==> src/rtl/bram_arb_pkg.sv <==
// Shared constants, state type and sizing helper for the BRAM port arbiter.
package bram_arb_pkg;

  localparam int BRAM_WE_W   = 4;
  localparam int DEF_NUM_REQ = 4;

  typedef enum logic {
    IDLE = 1'b0,
    OWN  = 1'b1
  } arb_state_e;

  // Width of an index/counter able to hold 0..n-1, never below one bit.
  function automatic int idx_width(input int n);
    return (n <= 2) ? 1 : $clog2(n);
  endfunction

endpackage

==> src/rtl/bram_rr_pick.sv <==
// Rotating-priority picker: first set request after ptr_i, wrapping, with ptr_i itself scanned last.
module bram_rr_pick
  import bram_arb_pkg::*;
#(
  parameter  int NUM_REQ = DEF_NUM_REQ,
  localparam int IW      = idx_width(NUM_REQ)
) (
  input  logic [NUM_REQ-1:0] req_i,
  input  logic [IW-1:0]      ptr_i,
  output logic [NUM_REQ-1:0] pick_o,
  output logic [IW-1:0]      idx_o
);

  always_comb begin
    int   cand;
    logic found;
    cand   = 0;
    found  = 1'b0;
    pick_o = '0;
    idx_o  = '0;
    for (int k = 1; k <= NUM_REQ; k++) begin
      cand = int'(ptr_i) + k;
      if (cand >= NUM_REQ) cand = cand - NUM_REQ;
      if (!found && req_i[cand]) begin
        found        = 1'b1;
        pick_o[cand] = 1'b1;
        idx_o        = IW'(cand);
      end
    end
  end

endmodule

==> src/rtl/bram_arbiter.sv <==
// Round-robin arbiter sharing one BRAM port among NUM_REQ requesters, with burst lock and tagged read return.
// Define BRAM_ARB_PRIO0_EN to let requester 0 win whenever the current owner is not lock-held.
module bram_arbiter
  import bram_arb_pkg::*;
#(
  parameter  int NUM_REQ    = DEF_NUM_REQ,
  parameter  int DATA_WIDTH = 32,
  parameter  int ADDR_WIDTH = 32,
  parameter  int RD_LATENCY = 2,
  parameter  int MAX_LOCK   = 64,
  localparam int IW         = idx_width(NUM_REQ),
  localparam int CW         = idx_width(MAX_LOCK)
) (
  input  logic                            aclk,
  input  logic                            areset,
  input  logic [NUM_REQ-1:0]              req,
  input  logic [NUM_REQ-1:0]              lock,
  input  logic [NUM_REQ*ADDR_WIDTH-1:0]   addr,
  input  logic [NUM_REQ*DATA_WIDTH-1:0]   wrdata,
  input  logic [NUM_REQ*BRAM_WE_W-1:0]    we,
  output logic [NUM_REQ-1:0]              gnt,
  output logic [NUM_REQ-1:0]              rvalid,
  output logic [DATA_WIDTH-1:0]           rddata,
  output logic [ADDR_WIDTH-1:0]           BRAM_ADDR,
  output logic [DATA_WIDTH-1:0]           BRAM_WRDATA,
  output logic [BRAM_WE_W-1:0]            BRAM_WE,
  output logic                            BRAM_EN,
  output logic                            BRAM_CLK,
  input  logic [DATA_WIDTH-1:0]           BRAM_RDDATA,
  output logic                            dbg_state_o
);

  // Handshake: a beat is accepted in any cycle where req[i] and gnt[i] are both high;
  // the requester holds addr/wrdata/we stable while req is high and the arbiter samples them then.

  arb_state_e          state_q;
  logic [IW-1:0]       ptr_q;
  logic [NUM_REQ-1:0]  gnt_q;
  logic [CW-1:0]       lock_cnt_q;
  logic [RD_LATENCY-1:0] rd_v_q;
  logic [IW-1:0]       rd_idx_q [RD_LATENCY];

  logic [ADDR_WIDTH-1:0] own_addr;
  logic [DATA_WIDTH-1:0] own_wrdata;
  logic [BRAM_WE_W-1:0]  own_we;
  logic                  accept;
  logic                  keep_own;
  logic [NUM_REQ-1:0]    rr_oh;
  logic [IW-1:0]         rr_idx;
  logic [NUM_REQ-1:0]    win_oh;
  logic [IW-1:0]         win_idx;

  always_comb begin
    own_addr   = '0;
    own_wrdata = '0;
    own_we     = '0;
    for (int i = 0; i < NUM_REQ; i++) begin
      if (ptr_q == IW'(i)) begin
        own_addr   = addr[i*ADDR_WIDTH +: ADDR_WIDTH];
        own_wrdata = wrdata[i*DATA_WIDTH +: DATA_WIDTH];
        own_we     = we[i*BRAM_WE_W +: BRAM_WE_W];
      end
    end
  end

  assign accept      = |(req & gnt_q);
  assign BRAM_EN     = accept;
  assign BRAM_WE     = accept ? own_we : '0;
  assign BRAM_ADDR   = own_addr;
  assign BRAM_WRDATA = own_wrdata;
  assign BRAM_CLK    = aclk;
  assign rddata      = BRAM_RDDATA;
  assign gnt         = gnt_q;
  assign dbg_state_o = (state_q == OWN);

  assign keep_own = (state_q == OWN) && req[ptr_q] && lock[ptr_q] &&
                    (lock_cnt_q < CW'(MAX_LOCK - 1));

  bram_rr_pick #(.NUM_REQ(NUM_REQ)) u_pick (
    .req_i  (req),
    .ptr_i  (ptr_q),
    .pick_o (rr_oh),
    .idx_o  (rr_idx)
  );

  always_comb begin
    win_oh  = rr_oh;
    win_idx = rr_idx;
`ifdef BRAM_ARB_PRIO0_EN
    if (req[0]) begin
      win_oh  = NUM_REQ'(1);
      win_idx = '0;
    end
`endif
  end

  always_ff @(posedge aclk or posedge areset) begin
    if (areset) begin
      state_q    <= IDLE;
      ptr_q      <= IW'(NUM_REQ - 1);
      gnt_q      <= '0;
      lock_cnt_q <= '0;
    end else begin
      case (state_q)
        IDLE: begin
          if (|req) begin
            state_q <= OWN;
            gnt_q   <= win_oh;
            ptr_q   <= win_idx;
          end
          lock_cnt_q <= '0;
        end
        OWN: begin
          if (keep_own) begin
            lock_cnt_q <= lock_cnt_q + CW'(1);
          end else if (|req) begin
            gnt_q      <= win_oh;
            ptr_q      <= win_idx;
            lock_cnt_q <= '0;
          end else begin
            state_q    <= IDLE;
            gnt_q      <= '0;
            lock_cnt_q <= '0;
          end
        end
        default: begin
          state_q    <= IDLE;
          gnt_q      <= '0;
          lock_cnt_q <= '0;
        end
      endcase
    end
  end

  // Read tags travel alongside the BRAM pipeline so each return lands on its issuer.
  always_ff @(posedge aclk or posedge areset) begin
    if (areset) begin
      rd_v_q <= '0;
      for (int s = 0; s < RD_LATENCY; s++) rd_idx_q[s] <= '0;
    end else begin
      rd_v_q[0]   <= accept && (own_we == '0);
      rd_idx_q[0] <= ptr_q;
      for (int s = 1; s < RD_LATENCY; s++) begin
        rd_v_q[s]   <= rd_v_q[s-1];
        rd_idx_q[s] <= rd_idx_q[s-1];
      end
    end
  end

  always_comb begin
    rvalid = '0;
    if (rd_v_q[RD_LATENCY-1]) rvalid[rd_idx_q[RD_LATENCY-1]] = 1'b1;
  end

endmodule

==> config.mk <==
export PLATFORM = asap7
export DESIGN_NAME = bram_arbiter
export DESIGN_NICKNAME = d
export VERILOG_FILES = /design/src/rtl/bram_arb_pkg.sv /design/src/rtl/bram_rr_pick.sv /design/src/rtl/bram_arbiter.sv
export SDC_FILE = /design/constraint.sdc
export NUM_CORES = 1
export LEC_CHECK = 0
export ABC_AREA = 1
export BUFFER_PORTS_ARGS = -buffer_cell BUFx2_ASAP7_75t_R
export CORE_UTILIZATION = 25
export CORNER = BC
export DETAILED_ROUTE_END_ITERATION = 12
export SLEW_MARGIN = 20
export SYNTH_ARGS = -nofsm -noshare
export SYNTH_HDL_FRONTEND = slang
export SYNTH_SLANG_ARGS = --single-unit
==> constraint.sdc <==
# times in ps, capacitances in fF
create_clock -name aclk -period 220 [get_ports aclk]
set_input_delay 33 -clock aclk [delete_from_list [all_inputs] [get_ports aclk]]
set_output_delay 33 -clock aclk [all_outputs]
set_load 2 [all_outputs]
; ---- After elaboration in Yosys (flattened, before gate mapping)
; Index checks and enable logic that the tools add are counted.
[totals]
ff_bits = 19
latch_bits = 0
ramBits = 0
rom_bits = 0
output_inout_bits = 111
mem_count = 0
[op_classes]
n_addsub = 9
multipliers = 0
div_mod_pow = 0
magnitude_cmp = 16
n_eq_ne = 5
shift = 0
mux = 67
bitwise_logic = 5
n_reduce_logical = 20
[op_table]
columns = cell, count
row1 = $mux W32, 12
row2 = $ge A32 B1 Y1 const B, 4
row3 = $ge A32 B4 Y1 const B, 4
row4 = $lt A32 B4 Y1 const B, 4
row5 = $sub A32 B4 Y32 const B, 4
row6 = $mux W4, 13
row7 = $mux W1, 20
row8 = $bmux W1 S2, 6
row9 = $logic_and A1 B1 Y1, 12
row10 = $mux W2, 6
row11 = $or A4 B4 Y4, 3
row12 = $pmux W6 S2, 1
row13 = $demux W1 S2, 5
row14 = $pmux W4 S2, 1
row15 = $reduce_or A4 Y1, 2
row16 = $add A2 B2 Y3 const B, 2
row17 = $add A6 B1 Y6 const B, 1
row18 = $lt A2 B3 Y1 const B, 2
row19 = $lt A6 B6 Y1 const B, 1
row20 = $mux W6, 1
row21 = $add A2 B3 Y4 const B, 1
row22 = $and A4 B4 Y4, 1
row23 = $eq A2 B2 Y1 const B, 2
row24 = $logic_not A4 Y1, 1
row25 = other kinds (10), 13

; ---- Logic depth before layout (Yosys ltp)
; Gate-level depths: netlist of run 1.
[depth]
word_depth = 19
mapped_depth = 11
mapped_depth_nobuf = 10

; ---- Hierarchy
; Synthesis of run 1 repeated with hierarchy kept, for this count alone.
[unflattened]
cells_unflattened = 456
hier_area_um2 = 53.348
[by_module_without_submodules]
columns = module, n_inst, cells_each, area_each_um2
row1 = bram_arbiter, 1, 380, 44.804
row2 = bram_rr_pick, 1, 76, 8.544

==> results of run 1 <==
==> synthesized netlist by cell type, drive strengths merged <==
| cell type | count |
|---|---|
| BUF | 71 |
| AO22 | 68 |
| AO21 | 62 |
| OA22 | 55 |
| INV | 37 |
| NAND2 | 32 |
| NOR2 | 25 |
| DFFASRHQN | 19 |
| AOI21 | 16 |
| AO221 | 11 |
| AND3 | 9 |
| OAI21 | 9 |
| AND2 | 7 |
| NAND3 | 6 |
| NOR3 | 3 |
| OA21 | 3 |
| OAI22 | 3 |
| OR2 | 1 |
| OR4 | 1 |
| TIEHI | 1 |
| XOR2 | 1 |
==> metal layers <==
metal / track usage / wire length [um] / part of all wire
M6: 0.00167 / 3 / 0.0011
M4: 0.0732 / 391 / 0.15
M2: 0.211 / 797 / 0.30
M5: 0.0786 / 363 / 0.14
M3: 0.195 / 1070 / 0.41
M7: 0 / 0 / 0
==> power by group <==
group	switching, W	total [W]	internal (W)	leakage (nW)
combinational	0.00145	0.00305	0.00160	43.8
sequential	0.0000285	0.000200	0.000171	2.07
clock	0.0000554	0.0000966	0.0000412	0.321
==> state kept, by name, indices dropped and copies added, names as in the netlist <==
| register | count |
|---|---|
| dbg_state_o | 1 |
| gnt | 4 |
| lock_cnt_q | 6 |
| ptr_q | 2 |
| rd_idx_q | 4 |
| rd_v_q | 2 |
==> cell families (layout without fill, tap and decap cells) <==
| group | count (synthesis) | after routing | share of synthesized area |
|---|---|---|---|
| compound gates | 227 | 227 | 0.541 |
| buf+inv | 108 | 464 | 0.149 |
| other cells | 1 | 19 | 0.000856 |
| flops | 19 | 19 | 0.141 |
| simple gates | 84 | 84 | 0.165 |
| xor+xnor | 1 | 1 | 0.00342 |
==> area by class of cell <==
| class | count | area (um2) | area share |
|---|---|---|---|
| multi-input combinational | 312 | 36.9 | 0.439 |
| sequential | 19 | 7.20 | 0.0857 |
| clock buffer | 4 | 0.379 | 0.00451 |
| timing repair buffer | 421 | 33.7 | 0.401 |
| clock inverter | 1 | 0.0729 | 0.000867 |
| tap | 104 | 3.03 | 0.0361 |
| tie | 19 | 0.831 | 0.00989 |
| inverter | 37 | 1.84 | 0.0219 |
| timing repair inverter | 1 | 0.0583 | 0.000694 |
==> final timing paths <==
kind                                  to  slack, ps
max                         BRAM_ADDR[0]        -34
min                          dbg_state_o         20
max reg2reg                     ptr_q[0]        -15
min reg2reg                  rd_idx_q[1]         30
max in group asynchronous       ptr_q[1]        149
min in group asynchronous  lock_cnt_q[1]         21
==> metrics by stage <==
| stage | util | TNS (ps) | hold WS (ps) |
|---|---|---|---|
| 3_3_place_gp | 0.400 | 0 | 30.9 |
| 5_1_grt | 0.420 | -2474 | 20.3 |
| 2_1_floorplan | - | 0 | 30.8 |
| 3_5_place_dp | 0.400 | 0 | 31.5 |
| 4_1_cts | 0.412 | -1957 | 20.0 |
| 6_report | 0.420 | -2028 | 20.4 |
==> timing repair <==
| action | 4_1_cts | 5_1_grt |
|---|---|---|
| pin swaps | 33 | 18 |
| resized for setup | 48 | 23 |
| hold buffers | 0 | 0 |
| cloned | 4 | 4 |
| setup buffers | 4 | 6 |
| setup endpoints to repair | 68 | 78 |
==> results.py, run 1 <==
metrics = {
    "sta": {
        "setup_ws_ps": -34.3,
        "hold_viol_final": 0,
        "fin_crit_sh": 1.16,
        "fin_skew_ps": 2.05,
        "worstMarginPinSlew_ps": 129,
        "period_needed_ps": 254,
        "max_freq_ghz": 3.93,
        "max-slew-margin-rel": 0.596,
        "maxSlewViolCount": 0,
        "rsz0062_at_grt": "true",
        "setup-violations-final": 75,
    },
    "pwr": {
        "ir_worst_vdd_uv": 7460,
        "p_leak_nw": 46.1,
        "power_w": 0.00335,
        "power_density_mw_per_mm2": 39800,
    },
    "finish": {
        "area_growth_syn_to_layout_pct": 64.5,
        "fin_nets": 1129,
        "final_cell_mix": "BUFx2, BUFx3, AO21x1, AO22x1, OA22x2",
        "final_cell_count_no_fill": 918,
        "fillers": 1093,
        "drive_above_1_share": 0.643,
        "final_common_cell": "BUFx2",
        "n_antenna_cell": 0,
        "design_area_um2": 84.0,
    },
    "floorplan": {
        "die_y_um": 16.3,
        "die_w_um": 16.3,
        "io_pins": 425,
        "core_um2": 200,
        "die_area_um2": 266,
        "num_rows": 52,
        "initial_utilization": 0.255,
    },
    "place": {
        "routabilityCongestion": 0.627,
        "post-dp-hpwl_mm": 2.17,
        "io_buffers": 360,
        "dp_cells": 897,
        "dp_slack_ps": 2.51,
        "dpl_cell_area_um2": 80.1,
    },
    "cts": {
        "cts_tree": "done",
        "root_buffer": "BUFx4",
        "clkSlewWorstSetupHoldPaths_ps": 19,
        "cts_buffers": 3,
        "htree_levels": 1,
        "clockBufferDepth": 2,
        "clock_latency_ps": 40,
    },
    "detailed_routing": {
        "drc": 0,
        "first_pass_iters": 3,
        "viasPerCell": 6.93,
        "drt-total-wl_mm": 2.63,
        "first_iter_violations": 96,
        "antenna_left": 0,
        "vias": 6366,
        "wire_per_inst_um": 2.86,
    },
    "setup_path": {
        "required_ps": 187,
        "cp-startpoint": "ptr_q[1]",
        "reg2regPathDepth": 12,
        "crit_family": "buffers and inverters",
        "cpMaxStageDelayCell": "DFFASRHQNx1",
        "path_cells": "BUFx3 -> NOR2x2 -> BUFx4 -> AO21x1 -> OA22x2 -> BUFx2",
        "worstPathMaxFanout": 17,
        "cp_num_cells": 6,
        "crit_arrival_ps": 221,
        "worst-path-buf-inv": 3,
        "cp-start-kind": "flop",
        "slowest_delay_ps": 53,
        "cp-end-kind": "output pin",
        "r2r-start": "ptr_q[1]",
        "critPathKind": "flop to output pin",
    },
    "global_routing": {
        "grt_max_degree": 42,
        "grt-ovfl-total": 0,
        "grt_pass1_wl_mm": 3.64,
        "grt_pass1_vias": 6342,
        "track_usage": 0.112,
    },
    "outcome": {
        "status": "complete, but fails checks",
        "failed_checks": "negative setup slack",
    },
    "synth": {
        "synth.area.top_cells": "AO22x1, OA22x2, DFFASRHQNx1, AO21x1, BUFx2",
        "synth_top_area_share": 0.175,
        "syn_avg_cell_area_um2": 0.116,
        "synth_cell_types": 29,
        "seq_area_frac_synth": 0.141,
        "synth_top_cell_by_area": "AO22x1",
        "ys_ff_latch": 19,
        "ys_warn_count": 1,
        "syn_inst": 440,
        "syn_area_um2": 51.1,
    },
    "min_path": {
        "min_from": "req[1]",
        "min_path_cells": 2,
        "hold_class": "input pin to flop",
    },
    "flow_run": {
        "drv_cap": 0,
    },
}
No activity file was read; power rests on OpenSTA's default activity.
==> run 2: changes to the inputs <==
- REMOVE_ABC_BUFFERS: not set -> 1
- TNS_END_PERCENT: not set -> 5
==> run 2 against run 1 <==
The flow still finishes with violations (negative setup slack); non-clock buffer count up 3; power rose by 4.0%; hold slack improved by 1.2 ps; clock skew up 0.42 ps; critical path depth stayed put; clock power fell by 4.7%; utilization grew 0.71 points; critical path type unchanged; largest power group unchanged.
==> results.py, run 2 (same netlist as run 1, synthesis figures left out) <==
metrics = {
    "setup_path": {
        "reg2regPathDepth": 11,
        "critPathKind": "flop to output pin",
        "crit_arrival_ps": 228,
        "cpMaxStageDelayCell": "DFFASRHQNx1",
        "cp_common_cell": "BUFx3",
        "cp-start-kind": "flop",
        "r2r_slack_ps": -18,
        "slowest_delay_ps": 51,
        "r2r_end": "ptr_q[0]",
        "path_cells": "BUFx3 -> INVx4 -> BUFx12f -> AO22x2 -> OA22x2 -> BUFx3",
        "worstPathMaxFanout": 46,
        "required_ps": 187,
        "cp-end-kind": "output pin",
        "r2r-start": "ptr_q[0]",
    },
    "min_path": {
        "hold_class": "input pin to async pin",
    },
    "detailed_routing": {
        "drt-total-wl_mm": 2.51,
        "wire_per_inst_um": 2.72,
        "wl_m3_um": 965,
        "first_iter_violations": 157,
        "first_pass_iters": 4,
        "antenna_left": 0,
        "vias": 6318,
        "drc": 0,
        "m2_length_um": 747,
        "viasPerCell": 6.86,
        "dr_wl_m4_um": 468,
    },
    "cts": {
        "post_cts_hold_buffer_count": 0,
        "cts_tree": "done",
        "clock_latency_ps": 39,
        "clockBufferDepth": 2,
        "cts_buffers": 3,
        "clkSlewWorstSetupHoldPaths_ps": 17,
        "root_buffer": "BUFx4",
        "htree_levels": 1,
    },
    "floorplan": {
        "initial_utilization": 0.255,
        "num_rows": 52,
        "die_w_um": 16.3,
        "core_um2": 200,
        "die_y_um": 16.3,
        "io_pins": 425,
        "die_area_um2": 266,
    },
    "pwr": {
        "power_w": 0.00348,
        "power_density_mw_per_mm2": 40700,
        "p_leak_nw": 48.3,
        "seq_power_share": 0.057,
        "p_comb_frac": 0.916,
        "power_switching_w": 0.00153,
        "p_clk_frac": 0.026,
        "internal-power_w": 0.00195,
        "ir_worst_vdd_uv": 7710,
        "p_sw_frac": 0.440,
    },
    "finish": {
        "final_common_cell": "BUFx2",
        "fin_nets": 1132,
        "postLayoutCoreUtil": 0.427,
        "top_register": "lock_cnt_q",
        "drive_above_1_share": 0.650,
        "multi_input_comb_area_um2": 36.8,
        "largest_reg_flops": 6,
        "area_growth_syn_to_layout_pct": 67.3,
        "n_antenna_cell": 0,
        "final-seq-area_um2": 7.20,
        "final_cell_count_no_fill": 921,
        "fillers": 1109,
        "final_cell_mix": "BUFx2, BUFx3, AO21x1",
    },
    "global_routing": {
        "grt_pass1_wl_mm": 3.41,
        "track_usage": 0.104,
        "grt_max_degree": 47,
        "grt-ovfl-total": 0,
        "grt_pass1_vias": 6303,
    },
    "flow_run": {
        "drv_cap": 0,
    },
    "place": {
        "dp_cells": 896,
        "dp_slack_ps": -1.45,
        "routabilityCongestion": 0.627,
        "io_buffers": 360,
        "post-dp-hpwl_mm": 2.03,
    },
    "sta": {
        "rsz0062_at_grt": "true",
        "maxSlewViolCount": 0,
        "max_freq_ghz": 3.84,
        "worstMarginPinSlew_ps": 123,
        "max-slew-margin-rel": 0.616,
        "period_needed_ps": 261,
        "fin_crit_sh": 1.18,
        "setup-violations-final": 78,
        "hold_viol_final": 0,
        "fin_skew_ps": 2.47,
        "setup_ws_ps": -40.6,
    },
    "outcome": {
        "failed_checks": "negative setup slack",
        "status": "complete, but fails checks",
    },
}
-- run 2: cell types whose count changed in the layout (fill, tap and decap cells not counted), sizes merged --
cell | previous run | this run
BUF | 425 | 429
INV | 39 | 37
NOR2 | 25 | 26
-- run 2: repair_timing --
action	4_1_cts	5_1_grt
resized for setup	94	30
pin swaps	70	18
gates cloned	4	8
setup buffers	9	1
endpoints found under the setup margin	70	80
-- run 2: power groups by stage --
stage	Clock (W)	Combinational, W	Sequential, W
5_1_grt	0.0000978	0.00331	0.000202
2_1_floorplan	0	0.00177	0.000235
6_report	0.0000921	0.00319	0.000199
3_5_place_dp	0.0000116	0.00279	0.000206
3_3_place_gp	0.0000116	0.00279	0.000205
4_1_cts	0.0000933	0.00310	0.000199
-- run 2: cell type report --
class,instances,area share
clock buffer,5,0.00529
inverter,37,0.0210
multi-input combinational,313,0.431
sequential,19,0.0843
tap,104,0.0355
tie,19,0.00973
timing repair buffer,424,0.413
-- run 2: per-stage QoR --
step | setup TNS (ps) | instance area (um2) | hold WS (ps)
after floorplan | -13539 | 46.0 | 30.8
after global placement | 0 | 80.3 | 31.0
after detailed placement | -11.7 | 80.3 | 31.1
after CTS | -1695 | 84.2 | 22.5
after global routing | -2592 | 85.5 | 23.7
final | -2154 | 85.5 | 21.6
-- run 2: critical path, delay by kind of cell (launching register included) --
family | cells | cell delay [ps]
compound gates | 2 | 49
flops | 1 | 51
buf+inv | 4 | 59
-- run 2: how the worst max path moves through the flow --
| stage | startpoint | end | slack (ps) | cells past startpoint |
|---|---|---|---|---|
| after detailed placement | ptr_q[0] | BRAM_WRDATA[7] | -1 | 8 |
| after floorplan | ptr_q[0] | BRAM_WE[2] | -218 | 4 |
| after global routing | ptr_q[1] | BRAM_WRDATA[28] | -41 | 6 |
| after global placement | ptr_q[0] | BRAM_WE[2] | 0.4 | 8 |
| after CTS | ptr_q[1] | BRAM_WRDATA[19] | -28 | 7 |
| final | ptr_q[1] | BRAM_WRDATA[18] | -41 | 6 |
-- run 2: per-layer routing --
layer  up-vias  global-route usage
M1        2340                   -
M2        3066               0.183
M3         597               0.177
M4         263              0.0890
M5          46              0.0544
M6           6              0.0241
M7           -                   0
==> run 3: changes to the inputs <==
- CTS_CLUSTER_SIZE: not set -> 20
- MAX_ROUTING_LAYER: not set -> M5
- SLEW_MARGIN: 20 -> 0
==> run 3 against run 2 <==
The flow still finishes with violations (negative setup slack); clock power up 17%; die area is the same; sequential power hardly changed; sequential cell count unchanged; critical path depth stayed put; utilization down 0.18 points; largest power group unchanged; count of clock-buffer cells in the layout stayed put; global-route usage grew 3.6 points; critical path type unchanged; power down 1.4%; cell count is 0.43% lower; critical endpoint unchanged; non-clock buffer count down 4; wire length down 0.76%.
==> results.py, run 3 (same netlist as run 1, synthesis figures left out) <==
metrics = {
    "outcome": {
        "status": "complete, but fails checks",
        "failed_checks": "negative setup slack",
    },
    "cts": {
        "post_cts_hold_buffer_count": 0,
        "clock_latency_ps": 39,
        "cts_tree": "done",
        "root_buffer": "BUFx4",
        "clockBufferDepth": 2,
        "htree_levels": 1,
        "cts_buffers": 3,
        "clkSlewWorstSetupHoldPaths_ps": 18,
    },
    "place": {
        "io_buffers": 360,
        "post-dp-hpwl_mm": 2.02,
        "dp_cells": 895,
        "routabilityCongestion": 0.721,
    },
    "detailed_routing": {
        "drt-total-wl_mm": 2.49,
        "first_pass_iters": 4,
        "drc": 0,
        "vias": 6306,
        "antenna_left": 0,
        "viasPerCell": 6.88,
        "first_iter_violations": 112,
        "wire_per_inst_um": 2.71,
    },
    "min_path": {
        "hold_class": "input pin to async pin",
    },
    "global_routing": {
        "grt_pass1_vias": 6346,
        "grt_max_degree": 47,
        "track_usage": 0.139,
        "grt_pass1_wl_mm": 3.50,
        "grt-ovfl-total": 0,
    },
    "finish": {
        "final_common_cell": "BUFx2",
        "final_cell_count_no_fill": 917,
        "largest_reg_flops": 6,
        "fin_nets": 1128,
        "drive_above_1_share": 0.645,
        "n_antenna_cell": 0,
        "top_register": "lock_cnt_q",
        "final_cell_mix": "BUFx2, BUFx3, AO21x1",
        "area_growth_syn_to_layout_pct": 66.6,
        "fillers": 1042,
        "postLayoutCoreUtil": 0.425,
    },
    "sta": {
        "maxSlewViolCount": 0,
        "setup_ws_ps": -31.0,
        "period_needed_ps": 251,
        "max_freq_ghz": 3.98,
        "setup-violations-final": 74,
        "rsz0062_at_grt": "true",
        "hold_viol_final": 0,
        "max-slew-margin-rel": 0.616,
        "worstMarginPinSlew_ps": 123,
        "fin_skew_ps": 2.43,
        "fin_crit_sh": 1.14,
    },
    "setup_path": {
        "cp-start-kind": "flop",
        "worstPathMaxFanout": 46,
        "crit_arrival_ps": 218,
        "reg2regPathDepth": 11,
        "r2r_slack_ps": -13,
        "required_ps": 187,
        "r2r_end": "ptr_q[0]",
        "cp-end-kind": "output pin",
        "critPathKind": "flop to output pin",
        "r2r-start": "ptr_q[0]",
    },
    "pwr": {
        "power_density_mw_per_mm2": 40300,
        "p_leak_nw": 47.9,
        "ir_worst_vdd_uv": 8590,
    },
    "floorplan": {
        "die_y_um": 16.3,
        "initial_utilization": 0.255,
        "die_area_um2": 266,
        "die_w_um": 16.3,
        "io_pins": 425,
        "core_um2": 200,
        "num_rows": 52,
    },
    "flow_run": {
        "drv_cap": 0,
    },
}
run 3: cell types whose count changed in the layout (fill, tap and decap cells not counted):
cell | before | now
BUFx3 | 86 | 73
BUFx2 | 303 | 311
AO22x1 | 52 | 56
AO22x2 | 16 | 12
BUFx6f | 32 | 28
BUFx4f | 1 | 3
BUFx12f | 4 | 5
BUFx4 | 3 | 4
BUFx8 | 0 | 1
NAND2x1 | 26 | 25
NAND2x2 | 6 | 7
run 3: critical path: stages, from the launching register on:
cell	delay (ps)
DFFASRHQNx1	48
BUFx3	20
INVx4	10
BUFx12f	17
AO22x1	30
OA22x2	19
BUFx3	14
run 3: where the power goes:
| group | internal (W) | switching [W] |
|---|---|---|
| Sequential | 0.000172 | 0.0000267 |
| Clock | 0.0000590 | 0.0000491 |
| Combinational | 0.00169 | 0.00144 |
| Total | 0.00192 | 0.00152 |
run 3: area by class of cell:
class,count,area (um2),area share
Tap cell,104,3.03,0.0356
Timing Repair Buffer,420,34.8,0.409
Inverter,37,1.79,0.0211
Multi-Input combinational cell,313,36.8,0.433
Sequential cell,19,7.20,0.0846
Tie cell,19,0.831,0.00977
Clock buffer,5,0.554,0.00651
run 3: metrics by stage:
step | total power (W) | hold WS [ps] | area (um2) | setup slack (ps) | setup TNS, ps
after floorplan | 0.00201 | 30.8 | 46.0 | -218 | -13539
after global placement | 0.00300 | 31.0 | 80.2 | 1.00 | 0
after detailed placement | 0.00299 | 31.1 | 80.2 | 0.579 | 0
after CTS | 0.00342 | 22.5 | 84.7 | -28.1 | -1735
after global routing | 0.00357 | 22.6 | 85.1 | -36.0 | -2309
final | 0.00343 | 21.9 | 85.1 | -31.0 | -1840
run 3: repair_timing:
action / CTS / global route
setup buffers: 9 / 0
endpoints found under the setup margin: 68 / 78
gates resized for setup: 93 / 14
cloned: 9 / 0
pin swaps: 60 / 13
run 3: routing by layer:
| layer | vias up | GRT usage | routed length [um] | share of wire |
|---|---|---|---|---|
| M5 | 0 | 0.0655 | 319 | 0.13 |
| M2 | 3096 | 0.223 | 873 | 0.35 |
| M6 | 0 | - | 0 | 0 |
| M7 | - | - | 0 | 0 |
| M3 | 595 | 0.171 | 895 | 0.36 |
| M4 | 284 | 0.0777 | 398 | 0.16 |
| M1 | 2331 | - | - | - |
run 3: worst max-delay path by stage:
stage          startpoint               to  slack [ps]
4_1_cts          ptr_q[1]    BRAM_ADDR[14]         -28
5_1_grt          ptr_q[1]       BRAM_WE[0]         -36
3_5_place_dp     ptr_q[0]       BRAM_WE[2]         0.6
6_report         ptr_q[1]  BRAM_WRDATA[18]         -31
3_3_place_gp     ptr_q[0]       BRAM_WE[2]           1
2_1_floorplan    ptr_q[0]       BRAM_WE[2]        -218
